--- src/rtl/pipe_hazard_ctrl_if.sv ---
// Hazard/stall bundle between the 5-stage pipeline and its hazard sequencer.
// master: sequencer side (drives latch controls, flags, counters); slave: pipeline side.
interface pipe_hazard_ctrl_if #(
    parameter int CNT_W = 16
);
    logic [4:0]       rs1_ID;
    logic [4:0]       rs2_ID;
    logic             rs1_used_ID;
    logic             rs2_used_ID;
    logic [4:0]       rd_EX;
    logic             mem_read_EX;
    logic             rd_we_EX;
    logic             branch_taken_EX;
    logic             dmem_req;
    logic             dmem_ack;
    logic             PC_EN;
    logic             IFID_EN;
    logic             IFID_Data_stall;
    logic             IFID_flush;
    logic             IDEX_bubble;
    logic             EXMEM_EN;
    logic             bus_err;
    logic [CNT_W-1:0] stall_cnt;
    logic [CNT_W-1:0] flush_cnt;

    modport master (
        input  rs1_ID, rs2_ID, rs1_used_ID, rs2_used_ID,
        input  rd_EX, mem_read_EX, rd_we_EX,
        input  branch_taken_EX, dmem_req, dmem_ack,
        output PC_EN, IFID_EN, IFID_Data_stall, IFID_flush,
        output IDEX_bubble, EXMEM_EN, bus_err,
        output stall_cnt, flush_cnt
    );

    modport slave (
        output rs1_ID, rs2_ID, rs1_used_ID, rs2_used_ID,
        output rd_EX, mem_read_EX, rd_we_EX,
        output branch_taken_EX, dmem_req, dmem_ack,
        input  PC_EN, IFID_EN, IFID_Data_stall, IFID_flush,
        input  IDEX_bubble, EXMEM_EN, bus_err,
        input  stall_cnt, flush_cnt
    );
endinterface

--- src/rtl/pipe_hazard_ctrl.sv ---
// Stall/flush sequencer: freeze > branch flush > load-use stall, plus perf counters.
// Ports: clk, rst (async active-low), hz (master modport of pipe_hazard_ctrl_if).
module pipe_hazard_ctrl #(
    parameter int BR_PENALTY  = 1,
    parameter int MEM_TIMEOUT = 255,
    parameter int CNT_W       = 16
) (
    input  logic              clk,
    input  logic              rst,
    pipe_hazard_ctrl_if.master hz
);
    localparam int TMO_W = (MEM_TIMEOUT < 2) ? 1 : $clog2(MEM_TIMEOUT + 1);
    localparam logic [TMO_W-1:0] TMO_MAX = TMO_W'(MEM_TIMEOUT);
    localparam logic [2:0] FL_INIT = 3'(BR_PENALTY - 1);

    typedef enum logic [1:0] {RUN, FREEZE, FLUSH} state_t;

    state_t           state_q, state_d;
    logic [2:0]       flush_left_q, flush_left_d;
    logic [TMO_W-1:0] tmo_cnt_q, tmo_cnt_d;
    logic             bus_err_q, bus_err_d;
    logic [CNT_W-1:0] stall_cnt_q, stall_cnt_d;
    logic [CNT_W-1:0] flush_cnt_q, flush_cnt_d;

    logic freeze_req, lu_hazard, in_flush;
    logic do_freeze, do_branch, do_flush, do_stall;

    assign freeze_req = hz.dmem_req & ~hz.dmem_ack;

    assign lu_hazard = hz.mem_read_EX & hz.rd_we_EX & (hz.rd_EX != 5'd0) &
                       ((hz.rs1_used_ID & (hz.rs1_ID == hz.rd_EX)) |
                        (hz.rs2_used_ID & (hz.rs2_ID == hz.rd_EX)));

    // Leaving FREEZE resumes a held flush in the same cycle.
    assign in_flush = (state_q == FLUSH) ||
                      ((state_q == FREEZE) && (flush_left_q != 3'd0));

    assign do_freeze = freeze_req;
    assign do_branch = ~freeze_req & hz.branch_taken_EX;
    assign do_flush  = ~freeze_req & ~hz.branch_taken_EX & in_flush;
    assign do_stall  = ~freeze_req & ~hz.branch_taken_EX & ~in_flush & lu_hazard;

    always_comb begin
        hz.PC_EN           = 1'b1;
        hz.IFID_EN         = 1'b1;
        hz.IFID_Data_stall = 1'b0;
        hz.IFID_flush      = 1'b0;
        hz.IDEX_bubble     = 1'b0;
        hz.EXMEM_EN        = 1'b1;
        state_d      = RUN;
        flush_left_d = flush_left_q;
        tmo_cnt_d    = '0;
        bus_err_d    = bus_err_q;
        stall_cnt_d  = stall_cnt_q;
        flush_cnt_d  = flush_cnt_q;
        unique case (1'b1)
            do_freeze: begin
                hz.PC_EN    = 1'b0;
                hz.IFID_EN  = 1'b0;
                hz.EXMEM_EN = 1'b0;
                state_d     = FREEZE;
                tmo_cnt_d   = (tmo_cnt_q == TMO_MAX) ? tmo_cnt_q : tmo_cnt_q + 1'b1;
                if (tmo_cnt_d == TMO_MAX) bus_err_d = 1'b1;
            end
            do_branch: begin
                hz.IFID_flush  = 1'b1;
                hz.IDEX_bubble = 1'b1;
                flush_left_d   = FL_INIT;
                state_d        = (FL_INIT != 3'd0) ? FLUSH : RUN;
                if (flush_cnt_q != '1) flush_cnt_d = flush_cnt_q + 1'b1;
            end
            do_flush: begin
                hz.IFID_flush = 1'b1;
                flush_left_d  = flush_left_q - 3'd1;
                state_d       = (flush_left_q > 3'd1) ? FLUSH : RUN;
                if (flush_cnt_q != '1) flush_cnt_d = flush_cnt_q + 1'b1;
            end
            do_stall: begin
                hz.PC_EN           = 1'b0;
                hz.IFID_Data_stall = 1'b1;
                hz.IDEX_bubble     = 1'b1;
                if (stall_cnt_q != '1) stall_cnt_d = stall_cnt_q + 1'b1;
            end
            default: ;
        endcase
    end

    always_ff @(posedge clk or negedge rst) begin
        if (!rst) begin
            state_q      <= RUN;
            flush_left_q <= '0;
            tmo_cnt_q    <= '0;
            bus_err_q    <= 1'b0;
            stall_cnt_q  <= '0;
            flush_cnt_q  <= '0;
        end else begin
            state_q      <= state_d;
            flush_left_q <= flush_left_d;
            tmo_cnt_q    <= tmo_cnt_d;
            bus_err_q    <= bus_err_d;
            stall_cnt_q  <= stall_cnt_d;
            flush_cnt_q  <= flush_cnt_d;
        end
    end

    assign hz.bus_err   = bus_err_q;
    assign hz.stall_cnt = stall_cnt_q;
    assign hz.flush_cnt = flush_cnt_q;
endmodule

--- src/flat_wrapper.sv ---
// flat-port wrapper written by rule: the top's interface ports become plain ports
module pipe_hazard_ctrl_flat 
#(
    parameter int BR_PENALTY  = 1,
    parameter int MEM_TIMEOUT = 255,
    parameter int CNT_W       = 16
)
  (clk, rst, hz_rs1_ID, hz_rs2_ID, hz_rs1_used_ID, hz_rs2_used_ID, hz_rd_EX, hz_mem_read_EX, hz_rd_we_EX, hz_branch_taken_EX, hz_dmem_req, hz_dmem_ack, hz_PC_EN, hz_IFID_EN, hz_IFID_Data_stall, hz_IFID_flush, hz_IDEX_bubble, hz_EXMEM_EN, hz_bus_err, hz_stall_cnt, hz_flush_cnt);
  pipe_hazard_ctrl_if #(.CNT_W(CNT_W)) hz_i ();
  input  logic clk;
  input  logic rst;
  input wire logic [$bits(hz_i.rs1_ID)-1:0] hz_rs1_ID;
  input wire logic [$bits(hz_i.rs2_ID)-1:0] hz_rs2_ID;
  input wire logic [$bits(hz_i.rs1_used_ID)-1:0] hz_rs1_used_ID;
  input wire logic [$bits(hz_i.rs2_used_ID)-1:0] hz_rs2_used_ID;
  input wire logic [$bits(hz_i.rd_EX)-1:0] hz_rd_EX;
  input wire logic [$bits(hz_i.mem_read_EX)-1:0] hz_mem_read_EX;
  input wire logic [$bits(hz_i.rd_we_EX)-1:0] hz_rd_we_EX;
  input wire logic [$bits(hz_i.branch_taken_EX)-1:0] hz_branch_taken_EX;
  input wire logic [$bits(hz_i.dmem_req)-1:0] hz_dmem_req;
  input wire logic [$bits(hz_i.dmem_ack)-1:0] hz_dmem_ack;
  output wire logic [$bits(hz_i.PC_EN)-1:0] hz_PC_EN;
  output wire logic [$bits(hz_i.IFID_EN)-1:0] hz_IFID_EN;
  output wire logic [$bits(hz_i.IFID_Data_stall)-1:0] hz_IFID_Data_stall;
  output wire logic [$bits(hz_i.IFID_flush)-1:0] hz_IFID_flush;
  output wire logic [$bits(hz_i.IDEX_bubble)-1:0] hz_IDEX_bubble;
  output wire logic [$bits(hz_i.EXMEM_EN)-1:0] hz_EXMEM_EN;
  output wire logic [$bits(hz_i.bus_err)-1:0] hz_bus_err;
  output wire logic [$bits(hz_i.stall_cnt)-1:0] hz_stall_cnt;
  output wire logic [$bits(hz_i.flush_cnt)-1:0] hz_flush_cnt;
  assign hz_i.rs1_ID = hz_rs1_ID;
  assign hz_i.rs2_ID = hz_rs2_ID;
  assign hz_i.rs1_used_ID = hz_rs1_used_ID;
  assign hz_i.rs2_used_ID = hz_rs2_used_ID;
  assign hz_i.rd_EX = hz_rd_EX;
  assign hz_i.mem_read_EX = hz_mem_read_EX;
  assign hz_i.rd_we_EX = hz_rd_we_EX;
  assign hz_i.branch_taken_EX = hz_branch_taken_EX;
  assign hz_i.dmem_req = hz_dmem_req;
  assign hz_i.dmem_ack = hz_dmem_ack;
  assign hz_PC_EN = hz_i.PC_EN;
  assign hz_IFID_EN = hz_i.IFID_EN;
  assign hz_IFID_Data_stall = hz_i.IFID_Data_stall;
  assign hz_IFID_flush = hz_i.IFID_flush;
  assign hz_IDEX_bubble = hz_i.IDEX_bubble;
  assign hz_EXMEM_EN = hz_i.EXMEM_EN;
  assign hz_bus_err = hz_i.bus_err;
  assign hz_stall_cnt = hz_i.stall_cnt;
  assign hz_flush_cnt = hz_i.flush_cnt;
  pipe_hazard_ctrl #(.BR_PENALTY(BR_PENALTY), .MEM_TIMEOUT(MEM_TIMEOUT), .CNT_W(CNT_W)) u_core (.clk(clk), .rst(rst), .hz(hz_i));
endmodule
--- config.mk ---
export PLATFORM = ihp-sg13g2
export DESIGN_NAME = pipe_hazard_ctrl_flat
export DESIGN_NICKNAME = d
export VERILOG_FILES = /design/src/rtl/pipe_hazard_ctrl_if.sv /design/src/rtl/pipe_hazard_ctrl.sv /design/src/flat_wrapper.sv
export SDC_FILE = /design/constraint.sdc
export NUM_CORES = 1
export LEC_CHECK = 0
export ABC_CLOCK_PERIOD_IN_PS = 2000
export BUFFER_PORTS_ARGS = -buffer_cell sg13g2_buf_4
export CAP_MARGIN = 15
export CORE_UTILIZATION = 50
export CTS_BUF_LIST = sg13g2_buf_4 sg13g2_buf_8 sg13g2_buf_16
export DETAILED_ROUTE_END_ITERATION = 6
export GPL_ROUTABILITY_DRIVEN = 0
export GPL_TIMING_DRIVEN = 0
export PLACE_DENSITY = 0.85
export SLEW_MARGIN = 25
export SYNTH_ARGS = -nofsm -noshare
export SYNTH_HDL_FRONTEND = slang
export SYNTH_SLANG_ARGS = --single-unit
--- constraint.sdc ---
create_clock -name clk -period 2 [get_ports clk]
set_clock_uncertainty 0.05 [all_clocks]
set_input_delay 0.3 -clock clk [delete_from_list [all_inputs] [get_ports clk]]
set_output_delay 0.3 -clock clk [all_outputs]
set_load 0.01 [all_outputs]
; ---- Word level (Yosys, flattened, before mapping)
; Index checks and enable logic that the tools add are counted.
[op_classes]
n_eq_ne = 8
mux = 10
n_reduce_logical = 11
addsub = 4
n_bitwise = 16
order_cmp = 1
[ops]
columns = op, n
row1 = $add A16 B1 Y16 const B, 2
row2 = $ne A16 B16 Y1 const B, 2
row3 = $eq A8 B8 Y1 const B, 2
row4 = $mux W8, 2
row5 = $and A1 B1 Y1, 11
row6 = $eq A5 B5 Y1, 2
row7 = $add A8 B1 Y8 const B, 1
row8 = $pmux W3 S2, 1
row9 = $reduce_and A2 Y1, 3
row10 = $reduce_or A2 Y1, 3
row11 = $mux W1, 5
row12 = $reduce_bool A5 Y1, 1
row13 = $not A1 Y1, 4
row14 = $pmux W2 S2, 1
row15 = $gt A3 B1 Y1 const B, 1
row16 = $reduce_bool A3 Y1, 1
row17 = $sub A3 B1 Y3 const B, 1
row18 = $eq A2 B1 Y1 const B, 1
row19 = $eq A2 B2 Y1 const B, 1
row20 = $mux W2, 1
row21 = $reduce_bool A2 Y1, 1
row22 = $logic_and A1 B1 Y1, 1
row23 = $logic_or A1 B1 Y1, 1
row24 = $or A1 B1 Y1, 1
[totals]
output_inout_bits = 39
reg_bits = 46
in_bits = 24
elab_cells = 56

; ---- Longest topological paths before layout
; Gate-level depths: netlist of the first run.
[depth]
word_depth = 8
mapped_depth = 7
depth_no_buf = 6

; ---- Worst setup path after synthesis of the first run
; Ideal clock, no wire load.
[synth_timing]
path_kind = in2reg
startpoint = input hz_dmem_ack
endpoint = register u_core.stall_cnt_q[14] (netlist: u_core.hz.stall_cnt[14])
cell_stages = 6
setup_ns = 0.122
path_slack_ns = 0.633
required_ns = 1.828
path_buffers = 0
t_arrival_ns = 1.195
cell_sequence = nand2b_1 and4_1 nand3_1 nor2_2 and4_1 mux2_1
[synth_between]
elab_chain_cells = 7
[synth_lines]
columns = element, line
row1 = start: declaration, flat_wrapper.sv:21  ; input wire logic [$bits(hz_i.dmem_ack)-1:0] hz_dmem_ack;
row2 = $not A1 Y1, pipe_hazard_ctrl.sv:28  ; assign freeze_req = hz.dmem_req & ~hz.dmem_ack;
row3 = $and A1 B1 Y1, pipe_hazard_ctrl.sv:28
row4 = $not A1 Y1, pipe_hazard_ctrl.sv:41  ; assign do_stall = ~freeze_req & ~hz.branch_taken_EX & ~in_flush & lu_hazard;
row5 = $and A1 B1 Y1 (3 in series), pipe_hazard_ctrl.sv:41
row6 = $reduce_and A2 Y1 (no line), --
row7 = end signal: assignment, pipe_hazard_ctrl.sv:101  ; stall_cnt_q <= stall_cnt_d;
row8 = end: declaration, pipe_hazard_ctrl.sv:22  ; logic [CNT_W-1:0] stall_cnt_q, stall_cnt_d;
; Every way passes these cells.
; A chain may end at the register's enable or synchronous reset.

; ---- Worst setup path after layout of the first run
[layout_timing]
startpoint = register u_core.flush_left_q[1]
endpoint = output hz_IDEX_bubble
[layout_between]
elab_chain_cells = 8
[layout_lines]
columns = element, line
row1 = start: declaration, pipe_hazard_ctrl.sv:19  ; logic [2:0] flush_left_q, flush_left_d;
row2 = start signal: assignment, pipe_hazard_ctrl.sv:98  ; flush_left_q <= flush_left_d;
row3 = $reduce_bool A3 Y1, pipe_hazard_ctrl.sv:36  ; ((state_q == FREEZE) && (flush_left_q != 3'd0));
row4 = $logic_and A1 B1 Y1, pipe_hazard_ctrl.sv:36
row5 = $logic_or A1 B1 Y1, pipe_hazard_ctrl.sv:35  ; assign in_flush = (state_q == FLUSH) ||
row6 = $not A1 Y1, pipe_hazard_ctrl.sv:41
row7 = $and A1 B1 Y1 (2 in series), pipe_hazard_ctrl.sv:41
row8 = $reduce_or A2 Y1 (no line), --
row9 = $mux W1, pipe_hazard_ctrl.sv:56  ; unique case (1'b1)
row10 = end: declaration, flat_wrapper.sv:26  ; output wire logic [$bits(hz_i.IDEX_bubble)-1:0] hz_IDEX_bubble;
; Every way passes these cells.

==> results of run 1 <==
cells in the mapped netlist:
cell type and n:
dfrbpq_1 46, xnor2_1 23, nand2_1 17, xor2_1 17, nand3_1 13, a21oi_1 11
and4_1 9, nor2_1 9, nand4_1 8, inv_1 6, nor3_1 6, a21o_1 5
and2_1 5, nand2b_1 5, nor4_1 5, mux2_1 4, o21ai_1 3, a22oi_1 2
and3_1 2, buf_1 2, nor3_2 2, or3_2 2, a221oi_1 1, buf_2 1
mux2_2 1, nand2b_2 1, nand3b_1 1, nor2_2 1, nor4_2 1
path summary, 6_finish.rpt:
kind	startpoint	to	slack [ns]	cells after the start
worst max-delay path	u_core.flush_left_q[1]$_DFFE_PN0P_	hz_IDEX_bubble	0.24	6
worst min-delay path	hz_branch_taken_EX	u_core.flush_left_q[1]$_DFFE_PN0P_	0.19	2
worst max register to register	u_core.flush_left_q[1]$_DFFE_PN0P_	u_core.hz.stall_cnt[9]$_DFFE_PN0P_	0.43	6
worst min register to register	u_core.hz.stall_cnt[3]$_DFFE_PN0P_	u_core.hz.stall_cnt[3]$_DFFE_PN0P_	0.25	1
max in group asynchronous	rst	u_core.hz.stall_cnt[8]$_DFFE_PN0P_	1.04	4
min in group asynchronous	rst	u_core.tmo_cnt_q[3]$_DFF_PN0_	0.35	2
kinds of logic after synthesis:
group	count (synthesis)	synth area share, %
AND/OR/NAND/NOR	87	21.3
AO/OA/AOI/OAI	22	5.56
flip-flops	46	55.2
buffers and inverters	9	1.38
XOR/XNOR	40	14.2
multiplexers	5	2.27
per-layer routing:
layer	global-route usage [%]	vias up	wire, um
Metal5	0	-	0
Metal4	0	0	42
Metal3	11.0	11	3340
Metal2	17.5	758	4140
Metal1	-	944	-
per-stage QoR:
stage | util (%) | cells
6_report | 66.6 | 292
5_1_grt | 66.6 | 292
4_1_cts | 66.6 | 292
3_5_place_dp | 64.8 | 281
3_3_place_gp | 63.8 | 271
2_1_floorplan | - | 209
power groups by stage:
| stage | Clock, mW | Combinational, mW | Sequential [mW] |
|---|---|---|---|
| after floorplan | 0 | 0.127 | 1.44 |
| after global placement | 0 | 0.274 | 1.44 |
| after detailed placement | 0 | 0.288 | 1.44 |
| after CTS | 0.378 | 0.292 | 1.43 |
| after global routing | 0.415 | 0.312 | 1.44 |
| final | 0.367 | 0.287 | 1.43 |
sequential cells by signal (all words and copies together), names as in the netlist:
| register | flops |
|---|---|
| u_core.hz.flush_cnt | 16 |
| u_core.hz.stall_cnt | 16 |
| u_core.tmo_cnt_q | 8 |
| u_core.flush_left_q | 3 |
| u_core.state_q | 2 |
| u_core.hz.bus_err | 1 |
layout make-up:
class	instances	area share, %
clock buffer	9	2.51
clock inverter	2	0.210
inverter	6	0.629
timing repair buffer	72	18.7
buffer	3	0.454
multi-input combinational	154	34.1
sequential	46	43.4
==> metrics.yaml, run 1 <==
detailed_routing:
  vias: 1713
  routed_wirelength_mm: 7.52
  antenna_left: 0
  drtIter0Drc: 75
  avgRoutedWirePerCell_um: 25.8
  drc: 0
  vias_per_cell: 5.87
  drtPass1Iterations: 4
global_routing:
  antenna_found_initial: 0
  grt_pass1_vias: 1844
  grt_usage_pct: 6.92
  overflow: 0
  grt_pass1_wl_mm: 11.9
  grt_max_degree: 9
timing:
  worst_hold_slack_ns: 0.190
  grt_setup_unrepaired: "no"
  setup_viol: 0
  hold_viol_final: 0
  max_freq_ghz: 0.568
  min_period_over_period_pct: 88.0
  drv_fanout: 0
  relSlewSlack_pct: 83.0
  min_period_ns: 1.76
  fin_setup_tns_ns: 0
  worstMarginPinSlew_ns: 0.427
  slew_viol_final: 0
  fin_ws_ns: 0.239
finish:
  design_area_um2: 5190
  ff_latch_area_um2: 2250
  layout_common_cells: "buf_4, dfrbpq_1, xnor2_1"
  multi_input_area_um2: 1770
  synthToLayoutAreaGrowth_pct: 27.3
  diodes: 0
  final_common_cell: "buf_4"
  nFillCells: 375
  drive_gt1_share_pct: 27.4
  nets: 316
placed_design:
  place_hpwl_mm: 5.92
  io_buffers: 62
  dp_slack_ns: 0.345
  dpl-instance-area_um2: 5050
cts:
  clock_sinks: 46
  cts_setup_buffers: 0
  tritoncts: "done"
  clock_latency_ns: 0.23
  htreeDepth: 3
  cts.clk_slew.worst_paths_ns: 0.04
  hold_buffers: 0
  cts_max_path_buffers: 2
  clock-root-buffer: "buf_4"
  cts.repair.resized: 0
  cts_buffers: 9
logic_synthesis:
  syn_nets: 233
  ys_seq_area_share_pct: 55.2
  syn_area_um2: 4080
  synth_cell_type_count: 29
  yosysTopAreaCell: "dfrbpq_1"
  postSynthAreaPerCell_um2: 19.5
  yosys_warnings: 1
  netlist_instances: 209
  netlist_top_cells_area: "dfrbpq_1, xnor2_1, xor2_1"
  synth_top_cell_area_share_pct: 55.2
  ys_ff_latch: 46
pwr:
  power.internal_mw: 1.70
  p_clk_share_pct: 17.6
  vdd_drop_max_mv: 2.81
  p_per_area_nw_per_um2: 401
  power_switching_uw: 379
  leakagePower_nw: 200
  comb_power_share_pct: 13.8
  p_seq_share_pct: 68.6
  p_sw_share_pct: 18.2
  power_mw: 2.08
floorplan:
  ioPinCount: 63
  initial_utilization_pct: 52.3
  die_h_um: 125
  die-area_um2: 15700
  rows: 23
  n_tap_cell: 0
  core_um2: 7800
  die_w_um: 125
outcome:
  status: "finished clean"
critical_path:
  slowest_stage: "dfrbpq_1"
  crit_buf_inv: 1
  crit_path_start_kind: "flop"
  path_class: "reg2out"
  path_cells: "nor4_2 -> nand2b_2 -> nand3_1 -> nor2_2 -> a21o_1 -> buf_4"
  worstPathRequired_ns: 1.65
  cp_data_arrival_time_ns: 1.41
  crit_path_end_kind: "output pin"
  critPathTopFamily: "simple AND/OR/NAND/NOR gates"
  path_max_fanout: 8
  slowest_delay_ns: 0.23
hold_path:
  hold_path.class: "in2reg"
run:
  maxCapViolCount: 0
Note: power is estimated with default switching activity, not from simulation.
==> run 2, diff against run 1 <==
--- a/config.mk
+++ b/config.mk
@@ -7,6 +7,6 @@
 export LEC_CHECK = 0
-export ABC_CLOCK_PERIOD_IN_PS = 2000
+export ABC_CLOCK_PERIOD_IN_PS = 1600
 export BUFFER_PORTS_ARGS = -buffer_cell sg13g2_buf_4
 export CAP_MARGIN = 15
-export CORE_UTILIZATION = 50
+export CORE_UTILIZATION = 35
 export CTS_BUF_LIST = sg13g2_buf_4 sg13g2_buf_8 sg13g2_buf_16
@@ -15,3 +15,3 @@
 export GPL_TIMING_DRIVEN = 0
-export PLACE_DENSITY = 0.85
+export PLACE_DENSITY = 0.67
 export SLEW_MARGIN = 25
==> constraint.sdc (replaced) <==
create_clock -name clk -period 1.6 [get_ports clk]
set_clock_uncertainty 0.05 [all_clocks]
set_input_delay 0.32 -clock clk [delete_from_list [all_inputs] [get_ports clk]]
set_output_delay 0.32 -clock clk [all_outputs]
set_load 0.01 [all_outputs]
==> run 2 against run 1 <==
Worst hold slack gained 0.017 ns. Cell count is 2.7% higher. Critical path depth increased by 2. Die area is 30% higher. Critical path type is now reg2reg. Critical endpoint is now u_core.hz.stall_cnt[3]$_DFFE_PN0P_.
==> metrics.yaml, run 2 (synthesized netlist as in run 1, its figures left out) <==
outcome:
  status: "finished clean"
detailed_routing:
  drtPass1Iterations: 6  # +2
  drc: 0  # unchanged
  routed-wl-metal4_um: 37  # -12%
  vias_per_cell: 5.83  # -0.68%
  avgRoutedWirePerCell_um: 25.3  # -1.8%
  route.metal3.wl_mm: 3.27  # -1.9%
  drtIter0Drc: 94  # +25%
  wl_metal2_mm: 4.28  # +3.3%
  vias: 1748  # +2.0%
  routed_wirelength_mm: 7.59  # +0.92%
  antenna_left: 0  # unchanged
cts:
  clock_latency_ns: 0.24  # about the same
  hold_buffers: 0  # unchanged
  cts.clk_slew.worst_paths_ns: 0.04  # about the same
  cts_buffers: 9  # unchanged
  cts_max_path_buffers: 2  # unchanged
  htreeDepth: 3  # unchanged
  tritoncts: "done"
  clock-root-buffer: "buf_4"
  clock_sinks: 46  # unchanged
run:
  maxCapViolCount: 0  # unchanged
timing:
  worstMarginPinSlew_ns: 0.355  # -0.0721 ns
  slew_viol_final: 0  # unchanged
  hold_viol_final: 0  # unchanged
  fin_ws_ns: 0.0963  # -0.143 ns
  worst_hold_slack_ns: 0.207  # +0.0171 ns
  min_period_over_period_pct: 94.0
  drv_fanout: 0  # unchanged
  fin_setup_tns_ns: 0  # unchanged
  setup_viol: 0  # unchanged
  max_freq_ghz: 0.665
  relSlewSlack_pct: 85.8  # +2.9 points
  min_period_ns: 1.50
finish:
  nets: 324  # +2.5%
  drive_gt1_share_pct: 28.7  # +1.3 points
  diodes: 0  # unchanged
  nFillCells: 675  # +80%
  layout_common_cells: "buf_4, dfrbpq_1, xnor2_1"
  final_util_pct: 46.3  # -20 points
  design_area_um2: 5270  # +1.5%
  final_common_cell: "buf_4"
  synthToLayoutAreaGrowth_pct: 29.2
  instances_no_fill: 300  # +2.7%
  ff_latch_area_um2: 2260  # +0.24%
  multi_input_area_um2: 1780  # +0.61%
global_routing:
  use_metal3_pct: 8.26  # -2.7 points
  metal4_usage_pct: 0  # unchanged
  metal2_usage_pct: 13.8  # -3.7 points
  grt_max_degree: 9  # unchanged
  grt_pass1_wl_mm: 11.9  # -0.36%
  overflow: 0  # unchanged
  grt_pass1_vias: 1848  # +0.22%
  busiest_layer: "Metal2"
  antenna_found_initial: 0  # unchanged
  grt_usage_pct: 5.35  # -1.6 points
hold_path:
  hold_path.class: "in2reg"
placed_design:
  place_hpwl_mm: 5.87  # -0.76%
  dp_slack_ns: -0.0573  # -0.402 ns
  dpl-instance-area_um2: 5050  # unchanged
  dp_cells: 281  # unchanged
  io_buffers: 62  # unchanged
critical_path:
  path_class: "reg2reg"
  critPathCapture: "u_core.hz.stall_cnt[3]$_DFFE_PN0P_"
  crit_path_start_kind: "flop"
  r2r_cells: 8  # +2
  reg2reg_to: "u_core.hz.stall_cnt[3]$_DFFE_PN0P_"
  worstPathRequired_ns: 1.66  # about the same
  cp_data_arrival_time_ns: 1.57  # +0.16 ns
  r2r_start: "u_core.flush_left_q[0]$_DFFE_PN0P_"
  crit_path_end_kind: "flop"
  path_max_fanout: 8  # unchanged
  r2r_slack_ns: 0.1  # -0.33 ns
  crit_path_start: "u_core.flush_left_q[0]$_DFFE_PN0P_"
floorplan:
  rows: 28  # +22%
  die-area_um2: 20400  # +30%
  n_tap_cell: 0  # unchanged
  core_um2: 11400  # +46%
  die_h_um: 143  # +14%
  ioPinCount: 63  # unchanged
  die_w_um: 143  # +14%
  initial_utilization_pct: 35.9  # -16 points
pwr:
  power_mw: 2.62  # +26%
  vdd_drop_max_mv: 9.81  # +250%
  p_per_area_nw_per_um2: 496  # +24%
  leakagePower_nw: 412  # +110%
## run 2: changes by cell type in the layout (fill, tap and decap cells not counted)
cell | previous run | this run
buf_1 | 12 | 18
dfrbpq_1 | 46 | 43
dfrbpq_2 | 0 | 3
buf_2 | 1 | 3
nor4_1 | 5 | 4
nor4_2 | 1 | 2
## run 2: worst max-delay path, stage by stage, from the launching register on
cell	delay (ns)
dfrbpq_2	0.22
nor4_2	0.13
nand2b_2	0.12
nand3_1	0.10
buf_1	0.09
buf_1	0.08
nor3_2	0.27
nand4_1	0.19
xnor2_1	0.13
## run 2: report_power, final
part / internal (mW) / switching [mW]
Combinational: 0.231 / 0.139
Sequential: 1.70 / 0.0812
Clock: 0.210 / 0.253
## run 2: how the worst min path moves through the flow
stage               cells past startpoint                                 end                           from  slack (ns)
floorplan                               2       u_core.tmo_cnt_q[5]$_DFF_PN0_  u_core.tmo_cnt_q[5]$_DFF_PN0_        0.22
CTS                                     2  u_core.flush_left_q[1]$_DFFE_PN0P_             hz_branch_taken_EX        0.19
detailed placement                      1       u_core.hz.bus_err$_DFFE_PN0P_  u_core.hz.bus_err$_DFFE_PN0P_        0.23
global route                            2  u_core.flush_left_q[1]$_DFFE_PN0P_             hz_branch_taken_EX        0.19
finish                                  2  u_core.flush_left_q[1]$_DFFE_PN0P_             hz_branch_taken_EX        0.21
global placement                        1       u_core.hz.bus_err$_DFFE_PN0P_  u_core.hz.bus_err$_DFFE_PN0P_        0.23
## run 2: cell type report
class	instances	share of cell area, %
clock buffer	9	2.48
sequential	46	42.8
buffer	3	0.447
clock inverter	2	0.206
timing repair buffer	80	19.6
inverter	6	0.619
multi-input combinational	154	33.8
## run 2: per-layer routing
layer,share of wire (%),vias to the layer above
Metal4,0.49,0
Metal2,56,776
Metal1,-,955
Metal5,0,-
Metal3,43,17
## run 2: what timing repair did
action | in CTS | in global routing
gates cloned | 0 | 0
endpoints found under the setup margin | 3 | 4
gates resized for setup | 0 | 4
endpoints found under the hold margin | 0 | 0
pin swaps | 3 | 4
setup buffers | 4 | 4
==> run 3, diff against run 2 <==
- ABC_AREA: default -> 1
- CAP_MARGIN: 15 -> 20
- PLACE_DENSITY: 0.67 -> 0.66
==> run 3 against run 2 <==
The flow now finishes with violations (negative setup slack). Sequential power is 2% lower. Clock power is 6.7% higher. First-iteration DRC count is 83% higher. Design area is 29% higher. Non-clock buffer count is 70 higher. Cell count is 63% higher. Largest cell class is now multi-input combinational cells.
==> metrics.yaml, run 3 <==
outcome:
  status: "finished with violations"
  failed_checks: "negative setup slack"
detailed_routing:
  antenna_left: 0  # unchanged
  route.metal3.wl_mm: 4.20  # +28%
  vias_per_cell: 5.30  # -9.0%
  drtPass1Iterations: 4  # -2
  avgRoutedWirePerCell_um: 22.0  # -13%
  wl_metal2_mm: 6.23  # +46%
  vias: 2592  # +48%
  routed_wirelength_mm: 10.7  # +41%
  drtIter0Drc: 172  # +83%
  routed-wl-metal4_um: 297  # +700%
  drc: 0  # unchanged
logic_synthesis:
  postSynthAreaPerCell_um2: 14.1  # -28%
  synth_most_common_cell: "nand2_1"
  syn_area_um2: 4620  # +13%
  ys_seq_area_share_pct: 48.7  # -6.5 points
  netlist_instances: 328  # +57%
  synth_cell_type_count: 24  # -17%
  yosys_warnings: 1  # unchanged
  ys.flop_type: "dfrbpq_1"
  syn_nets: 352  # +51%
  ys_ff_latch: 46  # unchanged
  yosysTopAreaCell: "dfrbpq_1"
  synth_commonest_cells: "nand2_1, dfrbpq_1, inv_1"
  netlist_top_cells_area: "dfrbpq_1, nand2_1, nor2_1"
  synth_top_cell_area_share_pct: 48.7  # -6.5 points
finish:
  final_util_pct: 52.5  # +6.1 points
  drive_gt1_share_pct: 32.9  # +4.3 points
  diodes: 0  # unchanged
  synthToLayoutAreaGrowth_pct: 47.0
  nets: 508  # +57%
  final_common_cell: "buf_1"
  instances_no_fill: 489  # +63%
  layout_common_cells: "buf_1, buf_4, inv_1"
  ff_latch_area_um2: 2270  # +0.56%
  multi_input_area_um2: 2300  # +29%
  nFillCells: 745  # +10%
timing:
  setup_viol: 3  # +3
  drv_fanout: 0  # unchanged
  fin_ws_ns: -0.00456  # -0.101 ns
  worst_hold_slack_ns: 0.192  # -0.0149 ns
  hold_viol_final: 0  # unchanged
  worstMarginPinSlew_ns: 0.254  # -0.101 ns
  max_freq_ghz: 0.623  # -6.3%
  relSlewSlack_pct: 89.9  # +4.0 points
  fin_setup_tns_ns: -0.00844  # -0.00844 ns
  min_period_over_period_pct: 100  # +6.3 points
  min_period_ns: 1.60  # +0.101 ns
  slew_viol_final: 0  # unchanged
  grt_setup_unrepaired: "yes"
cts:
  hold_buffers: 0  # unchanged
  clock_sinks: 46  # unchanged
  cts_buffers: 9  # unchanged
  clock_latency_ns: 0.24  # about the same
  htreeDepth: 3  # unchanged
  clock-root-buffer: "buf_4"
  cts.clk_slew.worst_paths_ns: 0.05  # about the same
  cts_max_path_buffers: 2  # unchanged
  tritoncts: "done"
floorplan:
  die_w_um: 150  # +4.9%
  n_tap_cell: 0  # unchanged
  die-area_um2: 22500  # +10%
  initial_utilization_pct: 35.7  # -0.16 points
  die_h_um: 150  # +4.9%
  rows: 30  # +7.1%
  ioPinCount: 63  # unchanged
  core_um2: 13000  # +14%
global_routing:
  grt_max_degree: 9  # unchanged
  overflow: 0  # unchanged
  grt_usage_pct: 6.44  # +1.1 points
  grt_pass1_vias: 2590  # +40%
  antenna_found_initial: 0  # unchanged
  grt_pass1_wl_mm: 16.4  # +38%
placed_design:
  dp_cells: 405  # +44%
  place_hpwl_mm: 7.37  # +25%
  io_buffers: 62  # unchanged
hold_path:
  hold_path.class: "in2reg"
critical_path:
  worstPathRequired_ns: 1.67  # about the same
  path_max_fanout: 8  # unchanged
  crit_path_end_kind: "flop"
  path_class: "reg2reg"
  cp_data_arrival_time_ns: 1.68  # +0.11 ns
  crit_path_start_kind: "flop"
pwr:
  vdd_drop_max_mv: 6.84  # -30%
  leakagePower_nw: 430  # +4.3%
  p_per_area_nw_per_um2: 395  # -20%
  power_mw: 2.68  # +2.6%
run:
  maxCapViolCount: 0  # unchanged
[run 3: report_power, final]
group,total (mW),switching (mW),internal (mW)
clock network,0.495,0.275,0.220
logic,0.451,0.210,0.241
registers,1.74,0.0619,1.68
[run 3: path summary, 6_finish.rpt]
check / start / end / slack, ns / cells after the start
min in group asynchronous: rst / u_core.hz.stall_cnt[12]$_DFFE_PN0P_ / 0.41 / 2
max in group asynchronous: rst / u_core.hz.flush_cnt[4]$_DFFE_PN0P_ / 0.70 / 3
setup / recovery: u_core.hz.stall_cnt[1]$_DFFE_PN0P_ / u_core.hz.stall_cnt[1]$_DFFE_PN0P_ / -0.005 / 12
hold reg to reg: u_core.hz.bus_err$_DFFE_PN0P_ / u_core.hz.bus_err$_DFFE_PN0P_ / 0.25 / 1
setup reg to reg: u_core.hz.stall_cnt[1]$_DFFE_PN0P_ / u_core.hz.stall_cnt[1]$_DFFE_PN0P_ / -0.005 / 12
hold / removal: hz_dmem_ack / u_core.state_q[0]$_DFF_PN0_ / 0.19 / 2
[run 3: worst max-delay path: stages, from the launching register on]
cell      delay (ns)
dfrbpq_2        0.21
nand3_1         0.11
nor3_2          0.10
nand3_1         0.13
nor3_2          0.10
nand3_1         0.12
nor3_2          0.13
nand3_1         0.16
buf_2           0.13
buf_8           0.09
nand2_2         0.07
nand2_2         0.07
nand2_2         0.03
[run 3: area by class of cell]
class	instances	area share [%]
inverters	42	3.42
flip-flops and latches	46	33.4
plain buffers	8	1.66
repair buffers	145	25.2
multi-input cells	232	33.8
clock inverters	7	0.561
clock buffers	9	1.92
[run 3: kinds of logic (layout without fill, tap and decap cells)]
kind of cell	Yosys count	in the layout	synth area share, %
flops	46	46	48.7
mux	1	1	0.392
simple gates	182	182	32.4
xor+xnor	16	16	5.02
buf+inv	50	211	6.59
compound gates	33	33	6.83
[run 3: routing by layer]
metal,up-vias,global-route usage [%],part of all wire [%]
Metal1,1417,-,-
Metal2,1119,16.9,58
Metal3,56,9.46,39
Metal4,0,0.206,2.8
Metal5,-,0,0
[run 3: what timing repair did]
action,in CTS,in global routing
setup buffers,53,27
gates resized for setup,38,56
pin swaps,30,25
endpoints found under the setup margin,37,37
[run 3: per-stage QoR]
| stage | cell area, um2 | worst slack (ns) |
|---|---|---|
| floorplan | 4660 | -0.106 |
| global placement | 5560 | -0.347 |
| detailed placement | 5670 | -0.601 |
| CTS | 6410 | -0.0329 |
| global route | 6800 | -0.147 |
| finish | 6800 | -0.00456 |
